## config.mk

```make
export PLATFORM = asap7
export DESIGN_NAME = uart_tx_feeder
export DESIGN_NICKNAME = d
export VERILOG_FILES = /design/src/rtl/definitions_pkg.sv /design/src/rtl/sync_fifo.sv /design/src/rtl/uart_tx_feeder.sv
export SDC_FILE = /design/constraint.sdc
export NUM_CORES = 1
export LEC_CHECK = 0
export ABC_AREA = 1
export BUFFER_PORTS_ARGS = -buffer_cell BUFx2_ASAP7_75t_R
export CAP_MARGIN = 30
export CORE_ASPECT_RATIO = 1.4
export CORE_MARGIN = 1.2
export CORE_UTILIZATION = 35
export CORNER = BC
export CTS_CLUSTER_DIAMETER = 40
export DETAILED_ROUTE_END_ITERATION = 12
export PLACE_DENSITY_LB_ADDON = 0.25
export SETUP_SLACK_MARGIN = 2.0
export SKIP_CTS_REPAIR_TIMING = 1
export SYNTH_ARGS = -nofsm -noshare
export SYNTH_HDL_FRONTEND = slang
export SYNTH_SLANG_ARGS = --single-unit
```

## constraint.sdc

```tcl
# times in ps, capacitances in fF
create_clock -name clk -period 690 [get_ports clk]
set_input_delay 69 -clock clk [delete_from_list [all_inputs] [get_ports clk]]
set_output_delay 69 -clock clk [all_outputs]
set_load 0.5 [all_outputs]
```

## src/rtl/definitions_pkg.sv

```systemverilog
// Shared UART definitions: transmitter oversampling factor, feeder FIFO depth and feeder FSM states.
package definitions_pkg;

   localparam int OVERSAMPLE    = 16;
   localparam int TX_FIFO_DEPTH = 16;

   typedef enum logic {
      IDLE = 1'b0,
      BUSY = 1'b1
   } feeder_state_t;

   function automatic int level_width(input int depth);
      return $clog2(depth) + 1;
   endfunction

endpackage

```

## src/rtl/sync_fifo.sv

```systemverilog
// Single-clock FIFO with wrapping pointers and a separate occupancy counter, so full and empty
// never alias. Push while full and pop while empty are ignored. The head is visible combinationally.
module sync_fifo
   import definitions_pkg::*;
#(
   parameter int DEPTH  = TX_FIFO_DEPTH,
   parameter int DATA_W = 8
)
(
   input  logic                     clk,
   input  logic                     rst,
   input  logic                     push,
   input  logic [DATA_W-1:0]        push_data,
   input  logic                     pop,
   output logic [DATA_W-1:0]        head,
   output logic [$clog2(DEPTH):0]   level,
   output logic                     full,
   output logic                     empty
);

   localparam int AW = $clog2(DEPTH);
   localparam logic [AW:0] LEVEL_FULL = DEPTH[AW:0];

   logic [DATA_W-1:0] mem [DEPTH];
   logic [AW-1:0]     wr_ptr;
   logic [AW-1:0]     rd_ptr;
   logic              do_push;
   logic              do_pop;

   assign full    = (level == LEVEL_FULL);
   assign empty   = (level == '0);
   assign do_push = push && !full;
   assign do_pop  = pop && !empty;
   assign head    = mem[rd_ptr];

   // Storage carries no reset; only the pointers and level decide what is valid.
   always_ff @(posedge clk) begin
      if (do_push) begin
         mem[wr_ptr] <= push_data;
      end
   end

   always_ff @(posedge clk) begin
      if (rst) begin
         wr_ptr <= '0;
         rd_ptr <= '0;
         level  <= '0;
      end else begin
         if (do_push) begin
            wr_ptr <= wr_ptr + 1'b1;
         end
         if (do_pop) begin
            rd_ptr <= rd_ptr + 1'b1;
         end
         case ({do_push, do_pop})
            2'b10:   level <= level + 1'b1;
            2'b01:   level <= level - 1'b1;
            default: level <= level;
         endcase
      end
   end

endmodule

```

## src/rtl/uart_tx_feeder.sv

```systemverilog
// Byte queue and launch controller in front of the UART transmitter: buffers host bytes and
// launches one frame per tx_done. Define UART_TX_FEEDER_OVF_EN to add the sticky ovf flag and ovf_clr.
module uart_tx_feeder
   import definitions_pkg::*;
#(
   parameter int DEPTH  = TX_FIFO_DEPTH,
   parameter int DATA_W = 8
)
(
   input  logic                     clk,
   input  logic                     rst,
   input  logic [DATA_W-1:0]        wr_data,
   input  logic                     wr_valid,
   output logic                     wr_ready,
   output logic [DATA_W-1:0]        tx_din,
   output logic                     tx_start,
   input  logic                     tx_done,
   output logic                     busy,
   output logic [$clog2(DEPTH):0]   level,
   output logic                     empty
`ifdef UART_TX_FEEDER_OVF_EN
   ,
   output logic                     ovf,
   input  logic                     ovf_clr
`endif
);

   feeder_state_t     state;
   logic              full;
   logic              launch;
   logic [DATA_W-1:0] head;

   sync_fifo #(
      .DEPTH  (DEPTH),
      .DATA_W (DATA_W)
   ) u_fifo (
      .clk       (clk),
      .rst       (rst),
      .push      (wr_valid),
      .push_data (wr_data),
      .pop       (launch),
      .head      (head),
      .level     (level),
      .full      (full),
      .empty     (empty)
   );

   assign wr_ready = !full;

   // A frame starts from IDLE as soon as data exists, or back-to-back on the transmitter's done pulse.
   assign launch = !empty && ((state == IDLE) || tx_done);

   always_ff @(posedge clk) begin
      if (rst) begin
         state    <= IDLE;
         tx_start <= 1'b0;
         tx_din   <= '0;
         busy     <= 1'b0;
      end else begin
         tx_start <= 1'b0;
         case (state)
            IDLE: begin
               if (launch) begin
                  tx_din   <= head;
                  tx_start <= 1'b1;
                  busy     <= 1'b1;
                  state    <= BUSY;
               end
            end
            BUSY: begin
               if (tx_done) begin
                  if (launch) begin
                     tx_din   <= head;
                     tx_start <= 1'b1;
                  end else begin
                     busy  <= 1'b0;
                     state <= IDLE;
                  end
               end
            end
            default: state <= IDLE;
         endcase
      end
   end

`ifdef UART_TX_FEEDER_OVF_EN
   always_ff @(posedge clk) begin
      if (rst || ovf_clr) begin
         ovf <= 1'b0;
      end else if (wr_valid && !wr_ready) begin
         ovf <= 1'b1;
      end
   end
`endif

endmodule

```

==> qor.json, run 1 <==
{
  "setup_path": {
    "critical_path_arrival_ps": 404,
    "max_stage_delay_ps": 69,
    "critical_path_required_ps": 739,
    "worst-path-max-fanout": 22,
    "timing.setup.critical_path_class": "flip-flop to flip-flop",
    "worst_path_cell_trace": "NAND2x1 -> INVx1 -> NAND2x1 -> OAI21x1 -> NOR2x1 -> FAx1 -> INVx1 -> FAx1 -> XOR2x2 -> INVx1 -> AND3x1 -> NOR2x1 -> AOI21x1",
    "path_common_cell": "INVx1_ASAP7_75t_R",
    "worst_path_max_delay_cell": "OAI21x1_ASAP7_75t_R",
    "ff2ff_setup_slack_ps": 334,
    "startpoint_type": "flip-flop",
    "critPathCaptureType": "flip-flop"
  },
  "timing": {
    "fin_tns_setup_ps": 0,
    "worst-slew-pin-transition_ps": 194,
    "finalMaxSlewViolations": 0,
    "finalWorstPathRequiredPeriod_ps": 356,
    "max_clock_freq_ghz": 2.81,
    "slew_headroom": 0.395,
    "hold_viol_final": 0,
    "worst_clock_skew_ps": 4.60,
    "finalSetupViolations": 0,
    "final_min_period_over_clock_period": 0.515,
    "unrepaired_setup_endpoints_after_global_routing": "false"
  },
  "global_route": {
    "globalRouteOverflowTotal": 0,
    "grt_max_degree": 58,
    "vias_in_the_first_global_route": 7541,
    "grt_util_all_layers": 0.0740,
    "grt_pass1_wl_um": 4240
  },
  "place": {
    "numPlacedInstances": 1214,
    "detailedPlacementHpwl_um": 1800,
    "finalWeightedCongestion": 0.531,
    "dpl_cell_area_um2": 130,
    "port_buffers": 28
  },
  "routing": {
    "viasPerCell": 6.57,
    "number_of_drc_violations_after_detailed_routing": 0,
    "route.final.wire_length_um": 2790,
    "drtAntennaViolNets": 0,
    "drt-pass1-iter-count": 3,
    "route.vias.total": 8199,
    "dr.first_iter.drc_count": 93,
    "detail_route.wl_per_cell_um": 2.24
  },
  "pwr": {
    "power_frac_clock": 0.301,
    "combPwrFrac": 0.378,
    "overall_power_mw": 1.67,
    "power.share.sequential": 0.321,
    "p_leak_nw": 83.1,
    "cell_internal_pwr_mw": 1.09,
    "cellPowerDensity_nw_per_um2": 12100,
    "vdd_ir_drop_max_uv": 5130,
    "power_switching_share": 0.348,
    "total_switching_power_uw": 582
  },
  "synthesis": {
    "syn_nets": 1099,
    "synth.top_cell.area_share": 0.353,
    "yosysTopAreaCell": "DFFHQNx1_ASAP7_75t_R",
    "syn_inst": 1085,
    "ys.warnings.count": 1,
    "post_synth_instance_area_um2": 129,
    "avgSynthCellArea_um2": 0.119,
    "yosysMostFrequentCell": "NOR2x1_ASAP7_75t_R",
    "synth-main-ff-cell": "DFFHQNx1_ASAP7_75t_R",
    "synth.ff_latch_count": 156,
    "synth.top_cells.by_count": "NOR2x1_ASAP7_75t_R (288), AOI21x1_ASAP7_75t_R (179), INVx1_ASAP7_75t_R (161)",
    "yosysSeqAreaShare": 0.353,
    "synth_top_cells_by_area": "DFFHQNx1_ASAP7_75t_R (35%), NOR2x1_ASAP7_75t_R (20%), AOI21x1_ASAP7_75t_R (16%), AO21x1_ASAP7_75t_R (5.9%), INVx1_ASAP7_75t_R (5.5%)",
    "asr_flop_ratio_synth": 0,
    "ys_types": 23
  },
  "die": {
    "fp.dieH_um": 25.1,
    "std_cell_rows": 83,
    "die-width_um": 18.6,
    "core_area_um2": 362,
    "design.die.area_um2": 468,
    "io_pins": 29,
    "initial_utilization": 0.356
  },
  "finish": {
    "post_route_cells_drive_above_1_share": 0.130,
    "post-route-cell-area_um2": 139,
    "antenna_cells": 0,
    "final.fill_count": 1808,
    "area.growth.synth_to_final_pct": 7.51,
    "final_cell_count_no_fill": 1247,
    "final_nets": 1082
  },
  "flow_run": {
    "drv.max_cap_violation_count": 0
  },
  "cts": {
    "clockRootBuffer": "BUFx8_ASAP7_75t_R",
    "cts.htree.levels": 4,
    "cts.sink_count": 156,
    "path_clk_slew_ps": 10,
    "clk_latency_ps": 61,
    "cts-buffers-inserted": 17,
    "cts_tree": "built",
    "clk_path_buf_depth": 2
  },
  "worst_hold_path": {
    "timing.hold.worst.class": "flip-flop to flip-flop"
  },
  "outcome": {
    "status": "finished, final reports clean"
  }
}
==> per-layer routing <==
layer	track usage	wire length, um	vias up
M1	-	-	3328
M2	0.161	1110	4590
M3	0.159	1480	242
M4	0.0170	150	39
M5	0.0200	58	0
M6	0	0	0
M7	0	0	-
==> state kept, by name, indices dropped and copies added, names as in the netlist, named ones only <==
signal         cells
u_fifo.mem       128
tx_din             8
u_fifo.level       5
u_fifo.rd_ptr      4
u_fifo.wr_ptr      4
busy               1
state              1
tx_start           1
==> worst max-delay path, delay by kind of cell (launching register included) <==
kind | cells | cell delay (ps)
AOI/OAI and AO/OA | 2 | 78
xor gates and xnor gates | 1 | 24
adders and majority gates | 2 | 56
buffers and inverters | 3 | 39
DFF | 1 | 49
and+or+nand+nor | 5 | 95
==> power by group through the flow <==
stage               Combinational (mW)  Sequential, mW  Clock [mW]
floorplan                        0.569           0.531           0
global placement                 0.625           0.552           0
detailed placement               0.631           0.552           0
CTS                              0.634           0.542       0.509
global route                     0.666           0.541       0.519
finish                           0.631           0.536       0.504
==> area by class of cell <==
| type | instances | area (um^2) | share of cell area |
|---|---|---|---|
| clock buffers | 29 | 8.30 | 0.0598 |
| multi-input cells | 691 | 69.0 | 0.498 |
| clock inverters | 3 | 0.248 | 0.00179 |
| well taps | 166 | 4.84 | 0.0349 |
| inverters | 162 | 7.12 | 0.0513 |
| flip-flops and latches | 156 | 45.5 | 0.328 |
| repair buffers | 40 | 3.62 | 0.0261 |
==> per-stage QoR <==
stage	util	hold slack (ps)	worst slack [ps]
floorplan	-	38.0	382
global placement	0.357	38.9	334
detailed placement	0.359	39.5	331
CTS	0.383	35.5	330
global route	0.383	39.5	314
finish	0.383	39.3	334
==> final timing paths <==
kind / startpoint / end / depth (start not counted)
setup / recovery: u_fifo.level[0]$_SDFFE_PP0P_ / u_fifo.level[3]$_SDFFE_PP0P_ / 13
hold / removal: u_fifo.level[1]$_SDFFE_PP0P_ / u_fifo.level[1]$_SDFFE_PP0P_ / 1
setup reg to reg: u_fifo.level[0]$_SDFFE_PP0P_ / u_fifo.level[3]$_SDFFE_PP0P_ / 13
hold reg to reg: u_fifo.level[1]$_SDFFE_PP0P_ / u_fifo.level[1]$_SDFFE_PP0P_ / 1
==> layout by cell type, fill, tap and decap left out <==
cell type,netlist,routed
INVx2_ASAP7_75t_R,1,2
INVx1_ASAP7_75t_R,161,160
BUFx10_ASAP7_75t_R,0,1
NOR2x1_ASAP7_75t_R,288,288
BUFx12_ASAP7_75t_R,0,3
BUFx24_ASAP7_75t_R,0,4
BUFx16f_ASAP7_75t_R,0,17
AOI211x1_ASAP7_75t_R,1,1
AND2x2_ASAP7_75t_R,5,5
NOR2x2_ASAP7_75t_R,3,3
OA21x2_ASAP7_75t_R,37,37
DFFHQNx1_ASAP7_75t_R,156,155
BUFx3_ASAP7_75t_R,3,9
NAND3x1_ASAP7_75t_R,7,7
BUFx8_ASAP7_75t_R,0,1
FAx1_ASAP7_75t_R,2,2
AND3x1_ASAP7_75t_R,9,9
XOR2x2_ASAP7_75t_R,2,2
AOI21x1_ASAP7_75t_R,179,179
BUFx12f_ASAP7_75t_R,0,1
DFFHQNx2_ASAP7_75t_R,0,1
AO21x1_ASAP7_75t_R,87,87
INVx3_ASAP7_75t_R,0,2
NOR3x1_ASAP7_75t_R,1,1
OAI21x1_ASAP7_75t_R,16,16
XNOR2x2_ASAP7_75t_R,1,1
INVx5_ASAP7_75t_R,0,1
BUFx2_ASAP7_75t_R,48,29
NAND2x1_ASAP7_75t_R,35,35
NAND2x2_ASAP7_75t_R,18,18
BUFx4f_ASAP7_75t_R,0,4
==> logic make-up (layout without fill, tap and decap cells) <==
logic type | Yosys count | count (layout) | share of synthesized area
flops | 156 | 156 | 0.353
buf+inv | 238 | 234 | 0.112
xor+xnor | 3 | 3 | 0.00373
simple gates | 366 | 366 | 0.262
compound gates | 320 | 320 | 0.266
fa+ha+maj | 2 | 2 | 0.00317
(Power assumes the default switching activity.)
==> inputs of run 2 (changes only) <==
==> constraint.sdc (replaced) <==
# times in ps, capacitances in fF
create_clock -name clk -period 306 [get_ports clk]
set_input_delay 30.6 -clock clk [delete_from_list [all_inputs] [get_ports clk]]
set_output_delay 30.6 -clock clk [all_outputs]
set_load 0.5 [all_outputs]
==> qor.json, run 2 (synthesized netlist as in run 1, its figures left out) <==
{
  "outcome": {
    "status": "finished, final reports clean"
  },
  "cts": {
    "cts.sink_count": 156,
    "cts-buffers-inserted": 17,
    "cts_tree": "built",
    "path_clk_slew_ps": 11,
    "clk_path_buf_depth": 2,
    "clockRootBuffer": "BUFx8_ASAP7_75t_R",
    "clk_latency_ps": 60,
    "cts.htree.levels": 4
  },
  "global_route": {
    "grt_max_degree": 72,
    "globalRouteOverflowTotal": 0,
    "grt_util_all_layers": 0.0700,
    "grt_pass1_wl_um": 4110,
    "vias_in_the_first_global_route": 7474
  },
  "setup_path": {
    "critical_path_required_ps": 355,
    "worst_path_max_delay_cell": "DFFHQNx1_ASAP7_75t_R",
    "worst-r2r-cell-count": 12,
    "worst_path_cell_trace": "NAND2x2 -> NOR2x2 -> AOI21x1 -> NOR2x1 -> FAx1 -> INVx1 -> FAx1 -> XOR2x2 -> INVx1 -> AND3x1 -> NOR2x1 -> AOI21x1",
    "max_stage_delay_ps": 53,
    "regToRegStartpoint": "u_fifo.level[2]$_SDFFE_PP0P_",
    "worst-path-max-fanout": 5,
    "setup.worst_path.end": "u_fifo.level[3]$_SDFFE_PP0P_",
    "worstPathBufferInverterCount": 2,
    "critical-path-top-delay-family": "simple AND/OR/NAND/NOR gates",
    "timing.rr.end": "u_fifo.level[3]$_SDFFE_PP0P_",
    "critPathCaptureType": "flip-flop",
    "timing.setup.critical_path_class": "flip-flop to flip-flop",
    "startpoint_type": "flip-flop",
    "ff2ff_setup_slack_ps": 34,
    "cp.depth": 12,
    "crit_start": "u_fifo.level[2]$_SDFFE_PP0P_",
    "critical_path_arrival_ps": 322
  },
  "timing": {
    "finalWorstPathRequiredPeriod_ps": 272,
    "worst_clock_skew_ps": 5.54,
    "worst-slew-pin-transition_ps": 126,
    "fin_tns_setup_ps": 0,
    "unrepaired_setup_endpoints_after_global_routing": "false",
    "slew_headroom": 0.606,
    "finalMaxSlewViolations": 0,
    "max_clock_freq_ghz": 3.67,
    "hold_viol_final": 0,
    "finalSetupViolations": 0,
    "final_min_period_over_clock_period": 0.890
  },
  "pwr": {
    "power.share.sequential": 0.326,
    "power_frac_clock": 0.284,
    "power_switching_share": 0.355,
    "vdd_ir_drop_max_uv": 10700,
    "combPwrFrac": 0.390,
    "total_switching_power_mw": 1.30,
    "cellPowerDensity_nw_per_um2": 26200,
    "cell_internal_pwr_mw": 2.36,
    "p_leak_nw": 83.7
  },
  "die": {
    "core_area_um2": 362,
    "fp.dieH_um": 25.1,
    "std_cell_rows": 83,
    "io_pins": 29,
    "design.die.area_um2": 468,
    "die-width_um": 18.6,
    "initial_utilization": 0.356
  },
  "finish": {
    "post-route-cell-area_um2": 139,
    "layout_top_registers": "u_fifo.mem: 128 flops, tx_din: 8 flops, u_fifo.level: 5 flops",
    "final.fill_count": 1896,
    "post_route_cells_drive_above_1_share": 0.145,
    "max_flop_register": "u_fifo.mem",
    "final_nets": 1101,
    "largest_register_ffs": 128,
    "area.growth.synth_to_final_pct": 8.14,
    "final_cell_mix": "NOR2x1_ASAP7_75t_R (288), AOI21x1_ASAP7_75t_R (179), INVx1_ASAP7_75t_R (160)",
    "sequential_cell_area_um2": 45.5,
    "antenna_cells": 0,
    "final_common_cell": "NOR2x1_ASAP7_75t_R",
    "multi_input_area_um2": 69.0
  },
  "routing": {
    "drtAntennaViolNets": 0,
    "dr.first_iter.drc_count": 87,
    "route.final.wire_length_um": 2630,
    "viasPerCell": 6.34,
    "drt-pass1-iter-count": 3,
    "detail_route.wl_per_cell_um": 2.08,
    "route.vias.total": 8031,
    "number_of_drc_violations_after_detailed_routing": 0
  },
  "worst_hold_path": {
    "timing.hold.worst.class": "input port to flip-flop"
  },
  "place": {
    "detailedPlacementHpwl_um": 1810,
    "dpl_cell_area_um2": 132,
    "finalWeightedCongestion": 0.538,
    "port_buffers": 28
  },
  "flow_run": {
    "drv.max_cap_violation_count": 0
  }
}
## run 2: cell type report
class	instances	area share
inverter	162	0.0510
multi-input combinational	691	0.495
sequential	156	0.326
timing repair buffer	59	0.0377
tap	166	0.0347
clock buffer	31	0.0548
clock inverter	1	0.000523
## run 2: through the flow
stage                     setup slack, ps  cells  power (mW)  utilization  hold WS, ps
after floorplan                      8.05   1085        2.48            -         38.0
after detailed placement             33.6   1233        2.65        0.364         39.7
after global placement               34.9   1233        2.65        0.364         39.1
after CTS                            32.1   1265        3.68        0.385        -4.40
final                                33.5   1266        3.65        0.385         8.95
after global routing                 17.3   1266        3.78        0.385         8.43
## run 2: worst reg2reg max path, delay by kind of cell, from the launching register on
family                   cells  stage delay (ps)
AO/OA/AOI/OAI                2               23
XOR/XNOR                     1               23
adder cells (fa/ha/maj)      2               49
buffers and inverters        2               28
flip-flops                   1               53
AND/OR/NAND/NOR              5               85
## run 2: worst min path at each step
stage                                 start                            to  depth (start not counted)
3_5_place_dp   u_fifo.level[1]$_SDFFE_PP0P_  u_fifo.level[1]$_SDFFE_PP0P_                          1
5_1_grt                          wr_data[0]    u_fifo.mem[7][0]$_DFFE_PP_                          3
4_1_cts                                 rst  u_fifo.level[3]$_SDFFE_PP0P_                          2
3_3_place_gp   u_fifo.level[1]$_SDFFE_PP0P_  u_fifo.level[1]$_SDFFE_PP0P_                          1
2_1_floorplan  u_fifo.level[1]$_SDFFE_PP0P_  u_fifo.level[1]$_SDFFE_PP0P_                          1
6_report                                rst  u_fifo.level[3]$_SDFFE_PP0P_                          3
## run 2: per-layer routing
| layer | vias to the layer above | wire, um | GRT usage |
|---|---|---|---|
| M1 | 3366 | - | - |
| M2 | 4425 | 1080 | 0.155 |
| M3 | 206 | 1380 | 0.151 |
| M4 | 34 | 121 | 0.0142 |
| M5 | 0 | 48 | 0.0178 |
| M6 | 0 | 0 | 0 |
| M7 | - | 0 | 0 |
## run 2: power groups by stage
| stage | Clock, mW | Sequential, mW | Combinational [mW] |
|---|---|---|---|
| final | 1.04 | 1.19 | 1.43 |
| after global routing | 1.08 | 1.20 | 1.51 |
| after CTS | 1.05 | 1.19 | 1.44 |
| after detailed placement | 0 | 1.22 | 1.44 |
| after global placement | 0 | 1.22 | 1.44 |
| after floorplan | 0 | 1.20 | 1.29 |
==> inputs of run 3 (changes only) <==
--- a/config.mk
+++ b/config.mk
@@ -15,6 +15,7 @@
 export CTS_CLUSTER_DIAMETER = 40
 export DETAILED_ROUTE_END_ITERATION = 12
 export PLACE_DENSITY_LB_ADDON = 0.25
+export RECOVER_POWER = 25
 export SETUP_SLACK_MARGIN = 2.0
 export SKIP_CTS_REPAIR_TIMING = 1
 export SYNTH_ARGS = -nofsm -noshare
==> qor.json, run 3 (synthesized netlist as in run 1, its figures left out) <==
{
  "finish": {
    "final.fill_count": 1899,
    "max_flop_register": "u_fifo.mem",
    "final_cell_mix": "NOR2x1_ASAP7_75t_R (290), AOI21x1_ASAP7_75t_R (179), INVx1_ASAP7_75t_R (161)",
    "antenna_cells": 0,
    "post_route_cells_drive_above_1_share": 0.142,
    "layout_top_registers": "u_fifo.mem: 128 flops, tx_din: 8 flops, u_fifo.level: 5 flops",
    "largest_register_ffs": 128,
    "post-route-cell-area_um2": 139,
    "area.growth.synth_to_final_pct": 7.91,
    "final_common_cell": "NOR2x1_ASAP7_75t_R",
    "final_nets": 1101,
    "layout.core_utilization": 0.385
  },
  "setup_path": {
    "critPathCaptureType": "flip-flop",
    "max_stage_delay_ps": 54,
    "critical-path-top-delay-family": "simple AND/OR/NAND/NOR gates",
    "worstPathBufferInverterCount": 1,
    "worst-path-max-fanout": 10,
    "regToRegStartpoint": "u_fifo.level[3]$_SDFFE_PP0P_",
    "critical_path_arrival_ps": 328,
    "worst_path_cell_trace": "NAND2x2 -> NOR2x1 -> AOI21x1 -> BUFx2 -> NAND2x1 -> NOR2x1 -> NAND2x2 -> NOR2x1 -> NOR2x1",
    "worst-r2r-cell-count": 9,
    "path_common_cell": "NOR2x1_ASAP7_75t_R",
    "timing.setup.critical_path_class": "flip-flop to flip-flop",
    "worst_path_max_delay_cell": "DFFHQNx1_ASAP7_75t_R",
    "cp.depth": 9,
    "crit_start": "u_fifo.level[3]$_SDFFE_PP0P_",
    "critical_path_required_ps": 353,
    "startpoint_type": "flip-flop"
  },
  "outcome": {
    "status": "finished, final reports clean"
  },
  "timing": {
    "finalWorstPathRequiredPeriod_ps": 281,
    "slew_headroom": 0.604,
    "finalMaxSlewViolations": 0,
    "worst_clock_skew_ps": 5.53,
    "finalSetupViolations": 0,
    "fin_tns_setup_ps": 0,
    "hold_viol_final": 0,
    "unrepaired_setup_endpoints_after_global_routing": "false",
    "final.hold.worst_slack_ps": 8.10,
    "worst-slew-pin-transition_ps": 127,
    "final_min_period_over_clock_period": 0.919,
    "max_clock_freq_ghz": 3.56
  },
  "pwr": {
    "cellPowerDensity_nw_per_um2": 26200,
    "vdd_ir_drop_max_uv": 10200,
    "p_leak_nw": 83.4
  },
  "cts": {
    "clk_latency_ps": 60,
    "clockRootBuffer": "BUFx8_ASAP7_75t_R",
    "cts-buffers-inserted": 17,
    "cts_tree": "built",
    "path_clk_slew_ps": 11,
    "clk_path_buf_depth": 2,
    "cts.sink_count": 156,
    "cts.htree.levels": 4
  },
  "place": {
    "dpl_cell_area_um2": 132,
    "port_buffers": 28,
    "finalWeightedCongestion": 0.538,
    "detailedPlacementHpwl_um": 1810
  },
  "routing": {
    "drt-m2-wl_um": 1080,
    "route.vias.total": 8001,
    "dr.first_iter.drc_count": 78,
    "route.final.wire_length_um": 2630,
    "drtAntennaViolNets": 0,
    "drt-pass1-iter-count": 3,
    "number_of_drc_violations_after_detailed_routing": 0,
    "viasPerCell": 6.32,
    "detail_route.wl_per_cell_um": 2.08,
    "wl_m4_um": 126,
    "m3WireLength_um": 1380
  },
  "worst_hold_path": {
    "timing.hold.worst.class": "input port to flip-flop",
    "timing.hold.worst.start": "wr_data[0]",
    "min_path_cells": 3
  },
  "die": {
    "core_area_um2": 362,
    "design.die.area_um2": 468,
    "die-width_um": 18.6,
    "io_pins": 29,
    "std_cell_rows": 83,
    "initial_utilization": 0.356,
    "fp.dieH_um": 25.1
  },
  "global_route": {
    "grt_max_degree": 72,
    "grt_pass1_wl_um": 4110,
    "vias_in_the_first_global_route": 7474,
    "grt_util_all_layers": 0.0700,
    "globalRouteOverflowTotal": 0
  },
  "flow_run": {
    "drv.max_cap_violation_count": 0
  }
}
## run 3: cell count changes in the layout (fill, tap and decap cells not counted), moves of 2 or more
cell                previous run  this run
BUFx2_ASAP7_75t_R             33        36
BUFx3_ASAP7_75t_R             21        19
NOR2x1_ASAP7_75t_R           288       290
NOR2x2_ASAP7_75t_R             3         1
## run 3: routing by layer
metal / track usage / share of wire / vias to the layer above
M1: - / - / 3366
M4: 0.0142 / 0.048 / 32
M2: 0.155 / 0.41 / 4386
M7: 0 / 0 / -
M6: 0 / 0 / 0
M5: 0.0178 / 0.018 / 0
M3: 0.151 / 0.52 / 217
## run 3: power by group
group	switching (mW)	total, mW	internal [mW]
combinational	0.847	1.42	0.574
clock	0.343	1.04	0.693
sequential	0.105	1.19	1.09
total	1.29	3.65	2.35
## run 3: worst reg2reg max path, stage delays in order (launching register included)
cell	delay [ps]
DFFHQNx1_ASAP7_75t_R	54
NAND2x2_ASAP7_75t_R	13
NOR2x1_ASAP7_75t_R	19
AOI21x1_ASAP7_75t_R	13
BUFx2_ASAP7_75t_R	27
NAND2x1_ASAP7_75t_R	24
NOR2x1_ASAP7_75t_R	48
NAND2x2_ASAP7_75t_R	45
NOR2x1_ASAP7_75t_R	17
NOR2x1_ASAP7_75t_R	10
## run 3: final cells by class
cell class | count | area (um^2) | share of cell area
multi-input combinational | 691 | 68.8 | 0.495
sequential | 156 | 45.5 | 0.327
clock buffer | 31 | 7.64 | 0.0549
inverter | 162 | 7.10 | 0.0510
timing repair buffer | 59 | 5.16 | 0.0371
tap | 166 | 4.84 | 0.0348
clock inverter | 1 | 0.0729 | 0.000524
## run 3: final timing paths
path,to,slack [ps]
setup / recovery,u_fifo.mem[7][6]$_DFFE_PP_,25
setup reg to reg,u_fifo.mem[7][6]$_DFFE_PP_,25
hold reg to reg,u_fifo.level[1]$_SDFFE_PP0P_,40
hold / removal,u_fifo.mem[1][0]$_DFFE_PP_,8
## run 3: metrics by stage
step | std cells | total power, mW | setup WS [ps]
after floorplan | 1085 | 2.48 | 8.05
after global placement | 1233 | 2.65 | 34.9
after detailed placement | 1233 | 2.65 | 33.6
after CTS | 1265 | 3.68 | 32.1
after global routing | 1266 | 3.78 | 12.0
final | 1266 | 3.65 | 24.9
